### config.mk
export PLATFORM = ihp-sg13g2
export DESIGN_NAME = fetch_controller_flat
export DESIGN_NICKNAME = d
export VERILOG_FILES = /design/src/rtl/isa_pkg.sv /design/src/rtl/fetch_controller_if.sv /design/src/rtl/fetch_queue.sv /design/src/rtl/fetch_controller.sv /design/src/flat_wrapper.sv
export SDC_FILE = /design/constraint.sdc
export NUM_CORES = 1
export LEC_CHECK = 0
export BUFFER_PORTS_ARGS = -buffer_cell sg13g2_buf_2
export CORE_MARGIN = 24
export CORE_UTILIZATION = 54
export DETAILED_ROUTE_END_ITERATION = 12
export PLACE_DENSITY = 0.87
export SKIP_LAST_GASP = 1
export SLEW_MARGIN = 20
export SYNTH_ARGS = -nofsm -noshare
export SYNTH_HDL_FRONTEND = slang
export SYNTH_HIERARCHICAL = 1
export SYNTH_SLANG_ARGS = --single-unit
### constraint.sdc
create_clock -name clk -period 1.7 [get_ports clk]
set_input_delay 0.085 -clock clk [delete_from_list [all_inputs] [get_ports clk]]
set_output_delay 0.085 -clock clk [all_outputs]
set_load 0.05 [all_outputs]
### src/rtl/isa_pkg.sv
// Shared ISA definitions for the instruction-fetch path: widths, opcode field,
// opcode constants and the fetch state encoding.
package isa_pkg;

  localparam int unsigned ADDR_W  = 4;
  localparam int unsigned INSTR_W = 16;
  localparam int unsigned OP_HI   = 15;
  localparam int unsigned OP_LO   = 13;

  typedef enum logic [2:0] {
    OpAdd  = 3'b000,
    OpSub  = 3'b001,
    OpLoad = 3'b010,
    OpHalt = 3'b111
  } opcode_e;

  typedef enum logic {
    StFetch,
    StHalted
  } fetch_state_e;

  typedef struct packed {
    logic [ADDR_W-1:0]  pc;
    logic [INSTR_W-1:0] instr;
  } fetch_entry_t;

  function automatic logic [2:0] get_opcode(input logic [INSTR_W-1:0] instr);
    return instr[OP_HI:OP_LO];
  endfunction

endpackage

### src/rtl/fetch_controller_if.sv
// Bus bundle between the fetch controller, instruction memory, redirect source
// and the decode stage.
interface fetch_controller_if
  import isa_pkg::*;
();

  logic [ADDR_W-1:0]  imem_addr;
  logic [INSTR_W-1:0] imem_instr;
  logic               redirect_valid;
  logic [ADDR_W-1:0]  redirect_pc;
  logic               out_valid;
  logic               out_ready;
  logic [INSTR_W-1:0] out_instr;
  logic [ADDR_W-1:0]  out_pc;

  modport master (
    output imem_addr,
    input  imem_instr,
    input  redirect_valid,
    input  redirect_pc,
    output out_valid,
    input  out_ready,
    output out_instr,
    output out_pc
  );

  modport slave (
    input  imem_addr,
    output imem_instr,
    output redirect_valid,
    output redirect_pc,
    input  out_valid,
    output out_ready,
    input  out_instr,
    input  out_pc
  );

endinterface

### src/rtl/fetch_queue.sv
// Two-entry shifting FIFO of {pc, instr}; slot0 is always the head, so the head
// output holds its last value once the queue drains.
module fetch_queue
  import isa_pkg::*;
(
  input  logic         clk,
  input  logic         reset,
  input  logic         push_i,
  input  logic         pop_i,
  input  logic         flush_i,
  input  fetch_entry_t push_entry_i,
  output logic [1:0]   count_o,
  output logic         full_o,
  output logic         empty_o,
  output fetch_entry_t head_o
);

  fetch_entry_t slot0_q, slot0_d;
  fetch_entry_t slot1_q, slot1_d;
  logic [1:0]   count_q, count_d;

  always_comb begin
    slot0_d = slot0_q;
    slot1_d = slot1_q;
    count_d = count_q;
    if (flush_i) begin
      count_d = 2'd0;
    end else begin
      case ({push_i, pop_i})
        2'b11: begin
          if (count_q == 2'd2) begin
            slot0_d = slot1_q;
            slot1_d = push_entry_i;
          end else begin
            slot0_d = push_entry_i;
          end
        end
        2'b10: begin
          if (count_q == 2'd0) begin
            slot0_d = push_entry_i;
          end else begin
            slot1_d = push_entry_i;
          end
          count_d = count_q + 2'd1;
        end
        2'b01: begin
          if (count_q == 2'd2) begin
            slot0_d = slot1_q;
          end
          count_d = count_q - 2'd1;
        end
        default: ;
      endcase
    end
  end

  always_ff @(posedge clk or posedge reset) begin
    if (reset) begin
      slot0_q <= '0;
      slot1_q <= '0;
      count_q <= 2'd0;
    end else begin
      slot0_q <= slot0_d;
      slot1_q <= slot1_d;
      count_q <= count_d;
    end
  end

  assign count_o = count_q;
  assign full_o  = (count_q == 2'd2);
  assign empty_o = (count_q == 2'd0);
  assign head_o  = slot0_q;

endmodule

### src/rtl/fetch_controller.sv
// Instruction-fetch sequencer: owns the PC, drives the instruction memory address,
// buffers fetched words for decode and handles redirects and HALT.
module fetch_controller
  import isa_pkg::*;
#(
  parameter logic [ADDR_W-1:0] RESET_PC = '0,
  parameter logic [2:0]        HALT_OP  = OpHalt
) (
  input  logic                      clk,
  input  logic                      reset,
  fetch_controller_if.master        bus,
  output logic                      halted
);

  logic [ADDR_W-1:0] pc_q, pc_d;
  fetch_state_e      state_q, state_d;

  logic         q_push, q_pop, q_full, q_empty;
  logic [1:0]   q_count;
  fetch_entry_t q_head, q_push_entry;
  logic         is_halt;

  // Redirect suppresses pop so a head presented in that cycle is dropped, not consumed.
  assign q_pop        = !q_empty && bus.out_ready && !bus.redirect_valid;
  assign q_push       = (state_q == StFetch) && !bus.redirect_valid && (!q_full || q_pop);
  assign q_push_entry = '{pc: pc_q, instr: bus.imem_instr};
  assign is_halt      = (get_opcode(bus.imem_instr) == HALT_OP);

  always_comb begin
    pc_d    = pc_q;
    state_d = state_q;
    if (bus.redirect_valid) begin
      pc_d    = bus.redirect_pc;
      state_d = StFetch;
    end else if (q_push) begin
      if (is_halt) begin
        state_d = StHalted;
      end else begin
        pc_d = pc_q + {{(ADDR_W-1){1'b0}}, 1'b1};
      end
    end
  end

  always_ff @(posedge clk or posedge reset) begin
    if (reset) begin
      pc_q    <= RESET_PC;
      state_q <= StFetch;
    end else begin
      pc_q    <= pc_d;
      state_q <= state_d;
    end
  end

  fetch_queue u_fetch_queue (
    .clk          (clk),
    .reset        (reset),
    .push_i       (q_push),
    .pop_i        (q_pop),
    .flush_i      (bus.redirect_valid),
    .push_entry_i (q_push_entry),
    .count_o      (q_count),
    .full_o       (q_full),
    .empty_o      (q_empty),
    .head_o       (q_head)
  );

  assign bus.imem_addr = pc_q;
  assign bus.out_valid = !q_empty;
  assign bus.out_instr = q_head.instr;
  assign bus.out_pc    = q_head.pc;
  assign halted        = (state_q == StHalted);

  logic unused_count;
  assign unused_count = ^q_count;

endmodule

### src/flat_wrapper.sv
// flat-port wrapper written by rule: the top's interface ports become plain ports
module fetch_controller_flat import isa_pkg::*;
#(
  parameter logic [ADDR_W-1:0] RESET_PC = '0,
  parameter logic [2:0]        HALT_OP  = OpHalt
)
  (clk, reset, halted, bus_imem_addr, bus_imem_instr, bus_redirect_valid, bus_redirect_pc, bus_out_valid, bus_out_ready, bus_out_instr, bus_out_pc);
  fetch_controller_if bus_i ();
  input  logic clk;
  input  logic reset;
  output logic halted;
  output wire logic [$bits(bus_i.imem_addr)-1:0] bus_imem_addr;
  input wire logic [$bits(bus_i.imem_instr)-1:0] bus_imem_instr;
  input wire logic [$bits(bus_i.redirect_valid)-1:0] bus_redirect_valid;
  input wire logic [$bits(bus_i.redirect_pc)-1:0] bus_redirect_pc;
  output wire logic [$bits(bus_i.out_valid)-1:0] bus_out_valid;
  input wire logic [$bits(bus_i.out_ready)-1:0] bus_out_ready;
  output wire logic [$bits(bus_i.out_instr)-1:0] bus_out_instr;
  output wire logic [$bits(bus_i.out_pc)-1:0] bus_out_pc;
  assign bus_imem_addr = bus_i.imem_addr;
  assign bus_i.imem_instr = bus_imem_instr;
  assign bus_i.redirect_valid = bus_redirect_valid;
  assign bus_i.redirect_pc = bus_redirect_pc;
  assign bus_out_valid = bus_i.out_valid;
  assign bus_i.out_ready = bus_out_ready;
  assign bus_out_instr = bus_i.out_instr;
  assign bus_out_pc = bus_i.out_pc;
  fetch_controller #(.RESET_PC(RESET_PC), .HALT_OP(HALT_OP)) u_core (.clk(clk), .reset(reset), .bus(bus_i), .halted(halted));
endmodule
### ihp-sg13g2_excerpts/config.mk
# From ihp-sg13g2/config.mk (excerpt)
# A value set with ?= is a default, which the design's own settings replace.
export DONT_USE_CELLS += \
sg13g2_lgcp_1 \
sg13g2_sighold \
sg13g2_slgcp_1 \
sg13g2_dfrbp_2
export IO_PLACER_V ?= Metal2
export IO_PLACER_H ?= Metal3
export CORE_MARGIN ?= 17.5
export PLACE_DENSITY ?= 0.65
export MIN_ROUTING_LAYER    ?= Metal2
export MAX_ROUTING_LAYER    ?= Metal5
### ihp-sg13g2_excerpts/tech.lef
# From ihp-sg13g2/lef/sg13g2_tech.lef (excerpt)
LAYER Metal2
  TYPE ROUTING ;
  DIRECTION VERTICAL ;
  PITCH 0.48 ;
  WIDTH 0.20 ;
END Metal2
LAYER Metal3
  TYPE ROUTING ;
  DIRECTION HORIZONTAL ;
  PITCH 0.42 ;
  WIDTH 0.20 ;
END Metal3
LAYER Metal4
  TYPE ROUTING ;
  DIRECTION VERTICAL ;
  PITCH 0.48 ;
  WIDTH 0.20 ;
END Metal4
LAYER Metal5
  TYPE ROUTING ;
  DIRECTION HORIZONTAL ;
  PITCH 0.42 ;
  WIDTH 0.20 ;
END Metal5
# From ihp-sg13g2/lef/sg13g2_stdcell.lef (excerpt)
SITE CoreSite
  CLASS CORE ;
  SIZE 0.48 BY 3.78 ;
END CoreSite
### ihp-sg13g2_excerpts/setRC.tcl
# From ihp-sg13g2/setRC.tcl (excerpt)
# kohm/um and pF/um, for estimates until the routed wires are extracted.
set_layer_rc -layer Metal2 -resistance 2.53519E-03 -capacitance 1.69121E-04
set_layer_rc -layer Metal3 -resistance 1.54329E-03 -capacitance 1.82832E-04
set_layer_rc -layer Metal4 -resistance 6.31424E-04 -capacitance 1.66454E-04
set_layer_rc -layer Metal5 -resistance 6.84051E-04 -capacitance 8.57431E-05
set_wire_rc -signal -resistance 2.07259E-03 -capacitance 1.73072E-04
set_wire_rc -clock -resistance 2.48603E-03 -capacitance 1.44812E-04
### ihp-sg13g2_excerpts/cells.lib
/* Parts of the Liberty data used for synthesis and timing (excerpt, values as in the source). It
   holds, for a selection of cell families, the type with the most total area after synthesis of the
   first run. Some cells of the worst setup path after synthesis of the first run are included.
   Delay tables are given for some arcs of that path, cut to the rows and columns near its slews and
   loads. Other cells, attributes and tables are omitted. */
/* ihp-sg13g2/lib/sg13g2_stdcell_typ_1p20V_25C.lib */
library (sg13g2_stdcell_typ_1p20V_25C) {
  delay_model : table_lookup;
  capacitive_load_unit (1,pf);
  leakage_power_unit : "1pW";
  time_unit : "1ns";
  voltage_unit : "1V";
  nom_temperature : 25;
  nom_voltage : 1.2;
  operating_conditions (sg13g2_stdcell_typ_1p20V_25C) {
    process : 1;
    temperature : 25;
    voltage : 1.2;
  }
  lu_table_template (TIMING_DELAY_7x7ds1) {
    variable_1 : input_net_transition;
    variable_2 : total_output_net_capacitance;
  }
  cell (sg13g2_a21oi_1) {
    area : 9.072;
    pin (Y) {
      direction : "output";
      function : "!((A1*A2)+B1)";
      max_capacitance : 0.3;
      timing () {
        related_pin : "A2";
        timing_sense : negative_unate;
        timing_type : combinational;
        cell_rise (TIMING_DELAY_7x7ds1) {
          index_1 ("0.0186, 0.0966, 0.174");
          index_2 ("0.001, 0.0234");
          values ( \
            "0.0549455, 0.186451", \
            "0.0831245, 0.219637", \
            "0.100136, 0.247476" \
          );
        }
      }
    }
    pin (A1) {
      direction : "input";
      capacitance : 0.00301392;
    }
    pin (A2) {
      direction : "input";
      capacitance : 0.00304949;
    }
    pin (B1) {
      direction : "input";
      capacitance : 0.00287829;
    }
  }
  cell (sg13g2_buf_8) {
    area : 23.5872;
    pin (X) {
      direction : "output";
      function : "A";
      max_capacitance : 2.4;
      timing () {
        related_pin : "A";
        timing_sense : positive_unate;
        timing_type : combinational;
        cell_fall (TIMING_DELAY_7x7ds1) {
          index_1 ("0.0966, 0.174");
          index_2 ("0.001, 0.1872");
          values ( \
            "0.100198, 0.166951", \
            "0.124937, 0.193854" \
          );
        }
      }
    }
    pin (A) {
      direction : "input";
      capacitance : 0.00856578;
    }
  }
  cell (sg13g2_dfrbpq_1) {
    area : 48.9888;
    cell_leakage_power : 510.516;
    pin (Q) {
      direction : "output";
      function : "IQ";
      max_capacitance : 0.3;
    }
    pin (CLK) {
      direction : "input";
      capacitance : 0.00276968;
    }
    pin (D) {
      direction : "input";
      capacitance : 0.00141962;
    }
    pin (RESET_B) {
      direction : "input";
      capacitance : 0.00508666;
    }
    ff (IQ,IQN) {
      clear : "RESET_B'";
      clocked_on : "CLK";
      next_state : "D";
    }
  }
  cell (sg13g2_mux2_1) {
    area : 18.144;
    cell_leakage_power : 246.339;
    pin (X) {
      direction : "output";
      function : "(!S*A0)+(S*A1)";
      max_capacitance : 0.3;
      timing () {
        related_pin : "A1";
        timing_sense : positive_unate;
        timing_type : combinational;
        cell_fall (TIMING_DELAY_7x7ds1) {
          index_1 ("0.0186, 0.0966, 0.174");
          index_2 ("0.001, 0.0234");
          values ( \
            "0.0969935, 0.171768", \
            "0.128675, 0.204437", \
            "0.152699, 0.230586" \
          );
        }
      }
    }
    pin (A0) {
      direction : "input";
      capacitance : 0.00278055;
    }
    pin (A1) {
      direction : "input";
      capacitance : 0.00288461;
    }
    pin (S) {
      direction : "input";
      capacitance : 0.00505031;
    }
  }
  cell (sg13g2_nand2b_1) {
    area : 9.072;
    cell_leakage_power : 128.618;
    pin (Y) {
      direction : "output";
      function : "!(!A_N*B)";
      max_capacitance : 0.3;
    }
    pin (A_N) {
      direction : "input";
      capacitance : 0.00224218;
    }
    pin (B) {
      direction : "input";
      capacitance : 0.00302537;
    }
  }
  cell (sg13g2_nor2_1) {
    area : 7.2576;
    cell_leakage_power : 82.9235;
    pin (Y) {
      direction : "output";
      function : "!(A+B)";
      max_capacitance : 0.3;
    }
    pin (A) {
      direction : "input";
      capacitance : 0.00304068;
    }
    pin (B) {
      direction : "input";
      capacitance : 0.00291906;
    }
  }
  cell (sg13g2_nor2b_2) {
    area : 12.7008;
    pin (Y) {
      direction : "output";
      function : "!(A+!B_N)";
      max_capacitance : 0.6;
      timing () {
        related_pin : "B_N";
        timing_sense : positive_unate;
        timing_type : combinational;
        cell_rise (TIMING_DELAY_7x7ds1) {
          index_1 ("0.0966, 0.174, 0.3294");
          index_2 ("0.001, 0.0468");
          values ( \
            "0.116584, 0.252127", \
            "0.14183, 0.278166", \
            "0.178896, 0.316831" \
          );
        }
      }
    }
    pin (A) {
      direction : "input";
      capacitance : 0.00567165;
    }
    pin (B_N) {
      direction : "input";
      capacitance : 0.00268047;
    }
  }
}
Use of the excerpt's cells after synthesis of the first run
- instances and area (cell ; count ; area of all instances (sq um)):
    dfrbpq_1 ; 47 ; 2302.5
    mux2_1 ; 61 ; 1106.8
    nor2_1 ; 11 ; 79.8
    nand2b_1 ; 6 ; 54.4
    buf_8 ; 2 ; 47.2
    a21oi_1 ; 3 ; 27.2
    nor2b_2 ; 1 ; 12.7
    types not in the excerpt (17) ; 41 ; 402.7
    all cells ; 172 ; 4033.3

Worst setup path after synthesis of the first run, arc by arc
Ideal clock, no wire load.
- path kind: flip-flop to flip-flop
- clock arrival at the launching flip-flop: 0.0000 ns
- arc by arc (cell ; timing arc ; edge in and out ; input slew (ns) ; fanout ; load (pF) ; cell delay (ns)):
    dfrbpq_1 ; CLK to Q ; rise to rise ; 0.0000 ; 4 ; 0.0196 ; 0.2015
    nor2_1 ; A to Y ; rise to fall ; 0.0887 ; 3 ; 0.0072 ; 0.0680
    nand2b_2 ; A_N to Y ; fall to fall ; 0.0460 ; 4 ; 0.0118 ; 0.1222
    a21oi_1 ; A2 to Y ; fall to rise ; 0.0507 ; 1 ; 0.0023 ; 0.0743
    nor2b_1 ; B_N to Y ; rise to rise ; 0.0742 ; 7 ; 0.0202 ; 0.2084
    nor2b_2 ; B_N to Y ; rise to rise ; 0.1864 ; 2 ; 0.0065 ; 0.1611
    o21ai_1 ; A1 to Y ; rise to fall ; 0.0595 ; 2 ; 0.0168 ; 0.1307
    buf_8 ; A to X ; fall to fall ; 0.1176 ; 10 ; 0.0500 ; 0.1246
    mux2_1 ; S to X ; fall to fall ; 0.0373 ; 1 ; 0.0028 ; 0.1210
    mux2_1 ; A1 to X ; fall to fall ; 0.0418 ; 1 ; 0.0014 ; 0.1078
- arrival time: 1.3197 ns
- data required time: 1.5766 ns
- slack: 0.2570 ns

==> impl_metrics.tcl, run 1 <==
set metrics [dict create \
    grtUsageTotal_pct 5.30 \
    insertion_delay_ns 0.23 \
    htreeDepth 3 \
    clockBufferDepth 2 \
    num_antenna_cells 0 \
    via_per_inst 5.97 \
    cts-buffers-inserted 9 \
    power.density_mw_per_mm2 873 \
    synth_cells 172 \
    syn_nets 196 \
    syn_to_final_growth_pct 16.1 \
    num_vias 1451 \
    drive_gt1_share_pct 29.2 \
    whs_ns 0.0352 \
    pwr-share-comb_pct 32.2 \
    pin_count 50 \
    p_int_mw 2.95 \
    yosys_warnings 5 \
    fin_ws_ns 0.112 \
    die_y_um 134 \
    dr.pass1.iters 4 \
    syn_area_per_cell_um2 23.5 \
    portBuffers 49 \
    yosys.area.top_type_share_pct 57.1 \
    fillerInstances 331 \
    ant_nets 0 \
    status "complete, no violations" \
    p_sw_share_pct 27.8 \
    seqPwrFrac_pct 57.4 \
    detail_route.wl_per_cell_um 27.0 \
    switching_power_mw 1.14 \
    synth_area_mm2 0.00403 \
    place_ws_ns -0.00119 \
    ys_seq_area_share_pct 57.1 \
    finalCritPeriodShare_pct 93.4 \
    p_leak_nw 190 \
    die_w_um 134 \
    skew_ns 0.00425 \
    setup_tns_ns 0 \
    gp_congestion 0.545 \
    min_period_ns 1.59 \
    finalSetupViolCount 0 \
    start_util_pct 56.1 \
    worstPathMaxFanout 7 \
    dieArea_mm2 0.0181 \
    drv_cap 0 \
    clockRootBuffer "buf_4" \
    remaining_drc_errors 0 \
    multi_input_area_mm2 0.00160 \
    ys_top_cells_by_area "dfrbpq_1 (57%), mux2_1 (27%), nor2_1 (2.0%)" \
    core_area_mm2 0.00719 \
    yosys.area.top_type "dfrbpq_1" \
    seq_area_mm2 0.00230 \
    tap_cells 0 \
    worst_slew_pin_slew_ns 0.470 \
    cts.sink_count 47 \
    end_kind "register" \
    hold_viol 0 \
    pwr-share-clk_pct 10.3 \
    final_nets 268 \
    drt_iter0_markers 54 \
    grt_pass1_wl_mm 10.3 \
    yosysMostFrequentCell "mux2_1" \
    slew-limit-headroom_pct 81.2 \
    worstPathRequired_ns 1.81 \
    yosysUniqueCellTypes 24 \
    crit_arrival_ns 1.70 \
    cts_tree "done" \
    grt_pass1_vias 1613 \
    hp-class "input pin to register" \
    slew_violations 0 \
    drv_fanout 0 \
    critPathKind "register to register" \
    clkTransAtPathRegs_ns 0.05 \
    grt.overflow.total 0 \
    ys.flop_type "dfrbpq_1" \
    ys_ff_latch 47 \
    grt_start_max_net_pins 9 \
    setup.worst_path.start_class "register" \
    synthTopCellsByCount "mux2_1 (61), dfrbpq_1 (47), nor2_1 (11), nand2b_1 (6), nand3_1 (6)" \
    wirelength_mm 6.57 \
    vdd_drop_max_mv 7.11 \
    rows 22 \
    max_freq_mhz 630 \
    antenna_found_initial 0 \
    p_total_mw 4.09 \
    dp_hpwl_mm 5.27 \
]
==> registers in the layout, indices dropped and copies added, names as in the netlist <==
| register | cells |
|---|---|
| u_core/u_fetch_queue/count_o | 2 |
| u_core/u_fetch_queue/head_o | 20 |
| u_core/halted | 1 |
| u_core/u_fetch_queue/slot1_q | 20 |
| u_core/bus.imem_addr | 4 |
==> power by group through the flow <==
stage | Sequential (mW) | Clock [mW] | Combinational [mW]
after floorplan | 2.74 | 0 | 0.591
final | 2.35 | 0.423 | 1.32
after global placement | 2.36 | 0 | 1.30
after global routing | 2.40 | 0.479 | 1.41
after CTS | 2.36 | 0.433 | 1.33
after detailed placement | 2.38 | 0 | 1.32
==> final timing paths <==
path | startpoint | end | slack, ns | depth (start not counted)
worst max-delay path | u_core/u_fetch_queue/count_o[1] | u_core/u_fetch_queue/head_o[13] | 0.11 | 9
worst min-delay path | bus_redirect_pc[1] | u_core/bus.imem_addr[1] | 0.04 | 3
worst max register to register | u_core/u_fetch_queue/count_o[1] | u_core/u_fetch_queue/head_o[13] | 0.11 | 9
worst min register to register | u_core/u_fetch_queue/head_o[4] | u_core/u_fetch_queue/head_o[4] | 0.32 | 1
max in group asynchronous | reset | u_core/u_fetch_queue/head_o[11] | 1.03 | 4
min in group asynchronous | reset | u_core/bus.imem_addr[0] | 0.16 | 2
==> per-layer routing <==
layer   GRT usage (%)  wire length [µm]  vias up  part of all wire, %
Metal5              0                 0        -                    0
Metal4              0                82        0                  1.2
Metal3           9.08              3200       18                   49
Metal2           12.4              3280      649                   50
Metal1              -                 -      784                    -
==> placed cells by master, fill, tap and decap left out <==
master    count
a21o_1        3
a21oi_1       3
a221oi_1      1
a22oi_1       2
and2_1        1
and2_2        1
buf_1        12
buf_2        55
buf_4        11
dfrbpq_1     47
inv_1         6
mux2_1       61
nand2_1       4
nand2b_1      6
nand2b_2      2
nand3_1       6
nand3b_1      1
nor2_1       11
nor2b_1       2
nor2b_2       2
o21ai_1       3
xnor2_1       2
xor2_1        1
==> layout make-up <==
cell class	count	area share (%)
Sequential cell	47	49.2
Multi-Input combinational cell	112	34.2
Timing Repair Buffer	69	13.1
Clock buffer	9	2.79
Inverter	5	0.581
Clock inverter	1	0.116
==> logic make-up (layout without fill, tap and decap cells) <==
group,Yosys count,after routing,share of synthesized area [%]
buffers and inverters,13,84,3.28
muxes,61,61,27.4
and+or+nand+nor,36,36,7.92
AOI/OAI and AO/OA,12,12,3.19
DFF,47,47,57.1
xor gates and xnor gates,3,3,1.08
==> per-stage QoR <==
step	util [%]	instance area [µm²]	instances
3_3_place_gp	62.9	4520	232
2_1_floorplan	-	4030	172
5_1_grt	65.2	4680	243
6_report	65.2	4680	243
4_1_cts	64.9	4660	242
3_5_place_dp	62.9	4520	232
==> worst max-delay path, stage by stage (launching register included) <==
cell and delay (ns):
dfrbpq_1 0.22, nor2_1 0.15, nand2b_2 0.15, a21oi_1 0.07, nor2b_2 0.11, nor2b_2 0.10
o21ai_1 0.18, buf_1 0.19, mux2_1 0.19, mux2_1 0.11
==> timing repair <==
item,4_1_cts,5_1_grt
resized for setup,1,6
setup endpoints to repair,4,17
pin swaps,0,1
hold buffers,0,0
setup buffers,0,1
No activity file was read; power rests on OpenSTA's default activity.
==> inputs of run 2 (changes only) <==
--- a/config.mk
+++ b/config.mk
@@ -6,10 +6,14 @@
 export NUM_CORES = 1
 export LEC_CHECK = 0
 export BUFFER_PORTS_ARGS = -buffer_cell sg13g2_buf_2
+export CELL_PAD_IN_SITES_DETAIL_PLACEMENT = 1
+export CELL_PAD_IN_SITES_GLOBAL_PLACEMENT = 1
+export CORE_ASPECT_RATIO = 2
 export CORE_MARGIN = 24
-export CORE_UTILIZATION = 54
+export CORE_UTILIZATION = 45
 export DETAILED_ROUTE_END_ITERATION = 12
-export PLACE_DENSITY = 0.87
+export PLACE_DENSITY = 0.86
+export SETUP_SLACK_MARGIN = 0.3
 export SKIP_LAST_GASP = 1
 export SLEW_MARGIN = 20
 export SYNTH_ARGS = -nofsm -noshare
==> run 2 against run 1 <==
Compared with the run above:
- total power increased by 4.4%
- via count increased by 12%
- cell area grew 5.9%
- clock power up 5.4%
- fmax is 7.1% higher
==> impl_metrics.tcl, run 2 (same netlist as run 1, synthesis figures left out) <==
set metrics [dict create \
    grtUsageTotal_pct 5.83 \
    seqPwrFrac_pct 55.1 \
    wl_metal4_um 125 \
    dieArea_mm2 0.0209 \
    gp_congestion 0.498 \
    syn_to_final_growth_pct 23.0 \
    wirelength_mm 8.47 \
    rsz0062_at_grt "true" \
    die_y_um 182 \
    finalCritPeriodShare_pct 87.2 \
    min_period_ns 1.48 \
    pin_count 50 \
    crit_arrival_ns 1.60 \
    status "complete, no violations" \
    drt_iter0_markers 63 \
    cpPeakStageDelay_ns 0.21 \
    mostFrequentLayoutCells "mux2_1 (61), buf_2 (57), dfrbpq_1 (45), buf_1 (30), buf_4 (12)" \
    path_depth 14 \
    start_util_pct 47.0 \
    cts.sink_count 47 \
    rows 34 \
    drv_fanout 0 \
    vdd_drop_max_mv 7.50 \
    portBuffers 49 \
    p_leak_nw 233 \
    finalSetupViolCount 0 \
    die_w_um 115 \
    num_antenna_cells 0 \
    slew_violations 0 \
    final_nets 293 \
    num_vias 1629 \
    p_sw_share_pct 28.8 \
    hp-class "input pin to register" \
    final_common_cell "mux2_1" \
    crit_slowest_cell "dfrbpq_2" \
    hold_viol 0 \
    holdPathStages 3 \
    fillerInstances 541 \
    p_int_mw 3.04 \
    cts_tree "done" \
    clockRootBuffer "buf_4" \
    whs_ns 0.0252 \
    power.density_mw_per_mm2 861 \
    setup.worst_path.start_class "register" \
    switching_power_mw 1.23 \
    crit_chain "nor2_2 > buf_1 > buf_2 > buf_1 > buf_1 > buf_1 > buf_1 > buf_1 > buf_1 > buf_2 > nand2b_1 > buf_2 > buf_8 > mux2_1" \
    skew_ns 0.0106 \
    grt_pass1_vias 1784 \
    grt_start_max_net_pins 9 \
    path_common_cell "buf_1" \
    cts-buffers-inserted 9 \
    metal2Wirelength_mm 5.10 \
    slew-limit-headroom_pct 90.3 \
    wl_metal3_mm 3.24 \
    pwr-share-comb_pct 34.5 \
    clkTransAtPathRegs_ns 0.05 \
    detail_route.wl_per_cell_um 31.6 \
    end_kind "register" \
    grt.overflow.total 0 \
    drive_gt1_share_pct 31.7 \
    worst_slew_pin_slew_ns 0.244 \
    tap_cells 0 \
    grt_pass1_wl_mm 12.7 \
    insertion_delay_ns 0.24 \
    cts_hold_buffers 0 \
    remaining_drc_errors 0 \
    max_freq_mhz 675 \
    critPathTopFamily "buffers and inverters" \
    core_area_mm2 0.00857 \
    reg2reg_depth 14 \
    via_per_inst 6.08 \
    htreeDepth 3 \
    pwr-share-clk_pct 10.4 \
    worstPathRequired_ns 1.81 \
    dp_hpwl_mm 5.95 \
    setup_tns_ns 0 \
    critPathKind "register to register" \
    drv_cap 0 \
    clockBufferDepth 2 \
    ant_nets 0 \
    antenna_found_initial 0 \
    worstPathMaxFanout 6 \
    dr.pass1.iters 4 \
    cp_num_buf_inv 11 \
]
-- run 2: final timing paths --
| path | start | endpoint | slack [ns] |
|---|---|---|---|
| hold / removal | bus_redirect_pc[0] | u_core/bus.imem_addr[0] | 0.03 |
| setup reg to reg | u_core/u_fetch_queue/count_o[1] | u_core/u_fetch_queue/slot1_q[15] | 0.22 |
| max in group asynchronous | reset | u_core/u_fetch_queue/head_o[9] | 1.03 |
| setup / recovery | u_core/u_fetch_queue/count_o[1] | u_core/u_fetch_queue/slot1_q[15] | 0.22 |
| hold reg to reg | u_core/u_fetch_queue/head_o[1] | u_core/u_fetch_queue/head_o[1] | 0.32 |
| min in group asynchronous | reset | u_core/halted | 0.16 |
-- run 2: power groups by stage --
stage / sequential [mW] / combinational (mW) / clock, mW
floorplan: 2.74 / 0.593 / 0
global placement: 2.37 / 1.32 / 0
detailed placement: 2.38 / 1.34 / 0
CTS: 2.36 / 1.43 / 0.442
global route: 2.40 / 1.56 / 0.496
finish: 2.35 / 1.47 / 0.446
-- run 2: layer usage --
metal	up-vias	track usage, %	part of all wire [%]
Metal1	833	-	-
Metal4	0	0	1.5
Metal3	27	8.22	38
Metal2	769	15.8	60
Metal5	-	0	0
-- run 2: final cells by class --
type	count	area, µm²	area share [%]
inverter	5	30.8	0.622
clock buffer	9	131	2.63
timing repair buffer	94	873	17.6
clock inverter	1	5.44	0.110
sequential	47	2310	46.5
multi-input combinational	112	1610	32.6
-- run 2: worst reg2reg max path: stages, from the launching register on --
cell and delay (ns):
dfrbpq_2 0.21, nor2_2 0.07, buf_1 0.07, buf_2 0.07, buf_1 0.06, buf_1 0.07, buf_1 0.07, buf_1 0.07
buf_1 0.07, buf_1 0.06, buf_2 0.07, nand2b_1 0.08, buf_2 0.12, buf_8 0.10, mux2_1 0.15
-- run 2: stage by stage --
stage / setup WS, ns / cells / instance area (µm²) / util (%) / power (mW)
CTS: 0.302 / 267 / 4900 / 57.1 / 4.23
finish: 0.218 / 268 / 4960 / 57.9 / 4.27
detailed placement: 0.117 / 231 / 4530 / 52.9 / 3.72
global placement: 0.157 / 231 / 4530 / 52.9 / 3.68
global route: 0.134 / 268 / 4960 / 57.9 / 4.46
floorplan: 0.301 / 172 / 4040 / - / 3.34
-- run 2: what timing repair did --
action | 4_1_cts | 5_1_grt
hold endpoints to repair | 0 | 0
setup buffers | 26 | 1
pin swaps | 3 | 3
resized for setup | 9 | 11
setup endpoints to repair | 40 | 41
==> inputs of run 3 (changes only) <==
--- a/config.mk
+++ b/config.mk
@@ -9,12 +9,12 @@
 export CELL_PAD_IN_SITES_DETAIL_PLACEMENT = 1
 export CELL_PAD_IN_SITES_GLOBAL_PLACEMENT = 1
 export CORE_ASPECT_RATIO = 2
-export CORE_MARGIN = 24
+export CORE_MARGIN = 17
 export CORE_UTILIZATION = 45
 export DETAILED_ROUTE_END_ITERATION = 12
 export PLACE_DENSITY = 0.86
+export RECOVER_POWER = 50
 export SETUP_SLACK_MARGIN = 0.3
-export SKIP_LAST_GASP = 1
 export SLEW_MARGIN = 20
 export SYNTH_ARGS = -nofsm -noshare
 export SYNTH_HDL_FRONTEND = slang
==> run 3 against run 2 <==
Compared with the run above:
- largest cell class unchanged
- critical endpoint is now u_core/u_fetch_queue/head_o[14]
- critical path depth is 4 lower
- clock-buffer cell count stayed put
- sequential power hardly changed
- via count is 2.5% lower
- setup slack better by 0.073 ns
==> impl_metrics.tcl, run 3 (same netlist as run 1, synthesis figures left out) <==
set metrics [dict create \
    status "complete, no violations" \
    max_freq_mhz 710 \
    rsz0062_at_grt "true" \
    vdd_drop_max_mv 4.46 \
    cts.sink_count 47 \
    p_int_mw 3.01 \
    dieArea_mm2 0.0169 \
    htreeDepth 3 \
    min_period_ns 1.41 \
    grt_pass1_vias 1678 \
    final_common_cell "mux2_1" \
    core_area_mm2 0.00851 \
    tap_cells 0 \
    cts_tree "done" \
    worstPathRequired_ns 1.81 \
    worstPathMaxFanout 5 \
    power.density_mw_per_mm2 844 \
    pwr-share-comb_pct 34.0 \
    insertion_delay_ns 0.23 \
    via_per_inst 6.00 \
    switching_power_mw 1.20 \
    fillerInstances 527 \
    die_w_um 101 \
    ant_nets 0 \
    whs_ns 0.0231 \
    dp_hpwl_mm 5.56 \
    finalSetupViolCount 0 \
    syn_to_final_growth_pct 23.7 \
    slew_violations 0 \
    critPathKind "register to register" \
    fin_cells 265 \
    pin_count 50 \
    worst_slew_pin_slew_ns 0.235 \
    pwr-share-clk_pct 10.1 \
    die_y_um 168 \
    skew_ns 0.00658 \
    drt_iter0_markers 74 \
    grt_start_max_net_pins 9 \
    grt.overflow.total 0 \
    num_antenna_cells 0 \
    grtUsageTotal_pct 6.50 \
    end_kind "register" \
    drv_fanout 0 \
    grt_pass1_wl_mm 11.9 \
    slew-limit-headroom_pct 90.6 \
    final_nets 290 \
    hold_viol 0 \
    detail_route.wl_per_cell_um 29.0 \
    clockBufferDepth 2 \
    cts-buffers-inserted 9 \
    setup_tns_ns 0 \
    p_leak_nw 229 \
    num_vias 1589 \
    setup.worst_path.start_class "register" \
    mostFrequentLayoutCells "mux2_1 (61), buf_1 (45), dfrbpq_1 (45), buf_2 (37), buf_4 (10)" \
    remaining_drc_errors 0 \
    portBuffers 49 \
    drive_gt1_share_pct 26.0 \
    postLayoutCellArea_mm2 0.00499 \
    rows 34 \
    multi_input_area_mm2 0.00163 \
    seq_area_mm2 0.00231 \
    start_util_pct 47.4 \
    finalCritPeriodShare_pct 82.9 \
    gp_congestion 0.519 \
    cts_hold_buffers 0 \
    dpl_cell_area_mm2 0.00455 \
    seqPwrFrac_pct 55.9 \
    drv_cap 0 \
    antenna_found_initial 0 \
    p_sw_share_pct 28.4 \
    dr.pass1.iters 4 \
    crit_arrival_ns 1.52 \
    utilization_pct 58.6 \
    clockRootBuffer "buf_4" \
    clkTransAtPathRegs_ns 0.05 \
    hp-class "input pin to register" \
    wirelength_mm 7.68 \
    placed_cells 232 \
]
[run 3: cell count changes in the layout (fill, tap and decap cells not counted), sizes merged]
cell	change
buf	-3
[run 3: metrics by stage]
stage,setup slack (ns),power [mW]
finish,0.291,4.21
global route,0.208,4.40
CTS,0.310,4.21
detailed placement,0.0420,3.72
global placement,0.119,3.68
floorplan,0.301,3.34
[run 3: repair_timing]
action,CTS,global route
setup buffers,15,8
pin swaps,3,7
setup endpoints to repair,39,43
resized for setup,15,14
[run 3: power by group through the flow]
| stage | Combinational [mW] | Sequential [mW] | Clock (mW) |
|---|---|---|---|
| 3_3_place_gp | 1.31 | 2.36 | 0 |
| 3_5_place_dp | 1.34 | 2.38 | 0 |
| 4_1_cts | 1.41 | 2.36 | 0.437 |
| 6_report | 1.43 | 2.35 | 0.425 |
| 2_1_floorplan | 0.593 | 2.74 | 0 |
| 5_1_grt | 1.53 | 2.40 | 0.480 |
[run 3: critical path: stages (launching register included)]
cell      delay, ns
dfrbpq_2       0.20
nor2_2         0.04
nand2b_2       0.11
buf_2          0.09
nor2_2         0.13
nand2b_1       0.13
o21ai_1        0.08
buf_2          0.14
buf_1          0.08
mux2_1         0.17
mux2_1         0.12
[run 3: area by class of cell]
type	count	share of cell area [%]
Clock buffer	9	2.62
Clock inverter	1	0.109
Inverter	5	0.582
Multi-Input combinational cell	112	32.7
Sequential cell	47	46.2
Timing Repair Buffer	91	17.8
[run 3: path summary, 6_finish.rpt]
check	cells past startpoint	slack (ns)	end	start
max in group asynchronous	4	1.03	u_core/u_fetch_queue/head_o[12]	reset
min in group asynchronous	2	0.18	u_core/halted	reset
setup reg to reg	10	0.29	u_core/u_fetch_queue/head_o[14]	u_core/u_fetch_queue/count_o[0]
hold reg to reg	1	0.32	u_core/u_fetch_queue/head_o[9]	u_core/u_fetch_queue/head_o[9]
setup / recovery	10	0.29	u_core/u_fetch_queue/head_o[14]	u_core/u_fetch_queue/count_o[0]
hold / removal	3	0.02	u_core/bus.imem_addr[0]	bus_redirect_pc[0]
[run 3: layer usage]
layer / wire length [µm] / up-vias / global-route usage, %
Metal5: 0 / - / 0
Metal4: 57 / 0 / 0
Metal3: 2860 / 12 / 8.63
Metal1: - / 829 / -
Metal2: 4760 / 748 / 18.9
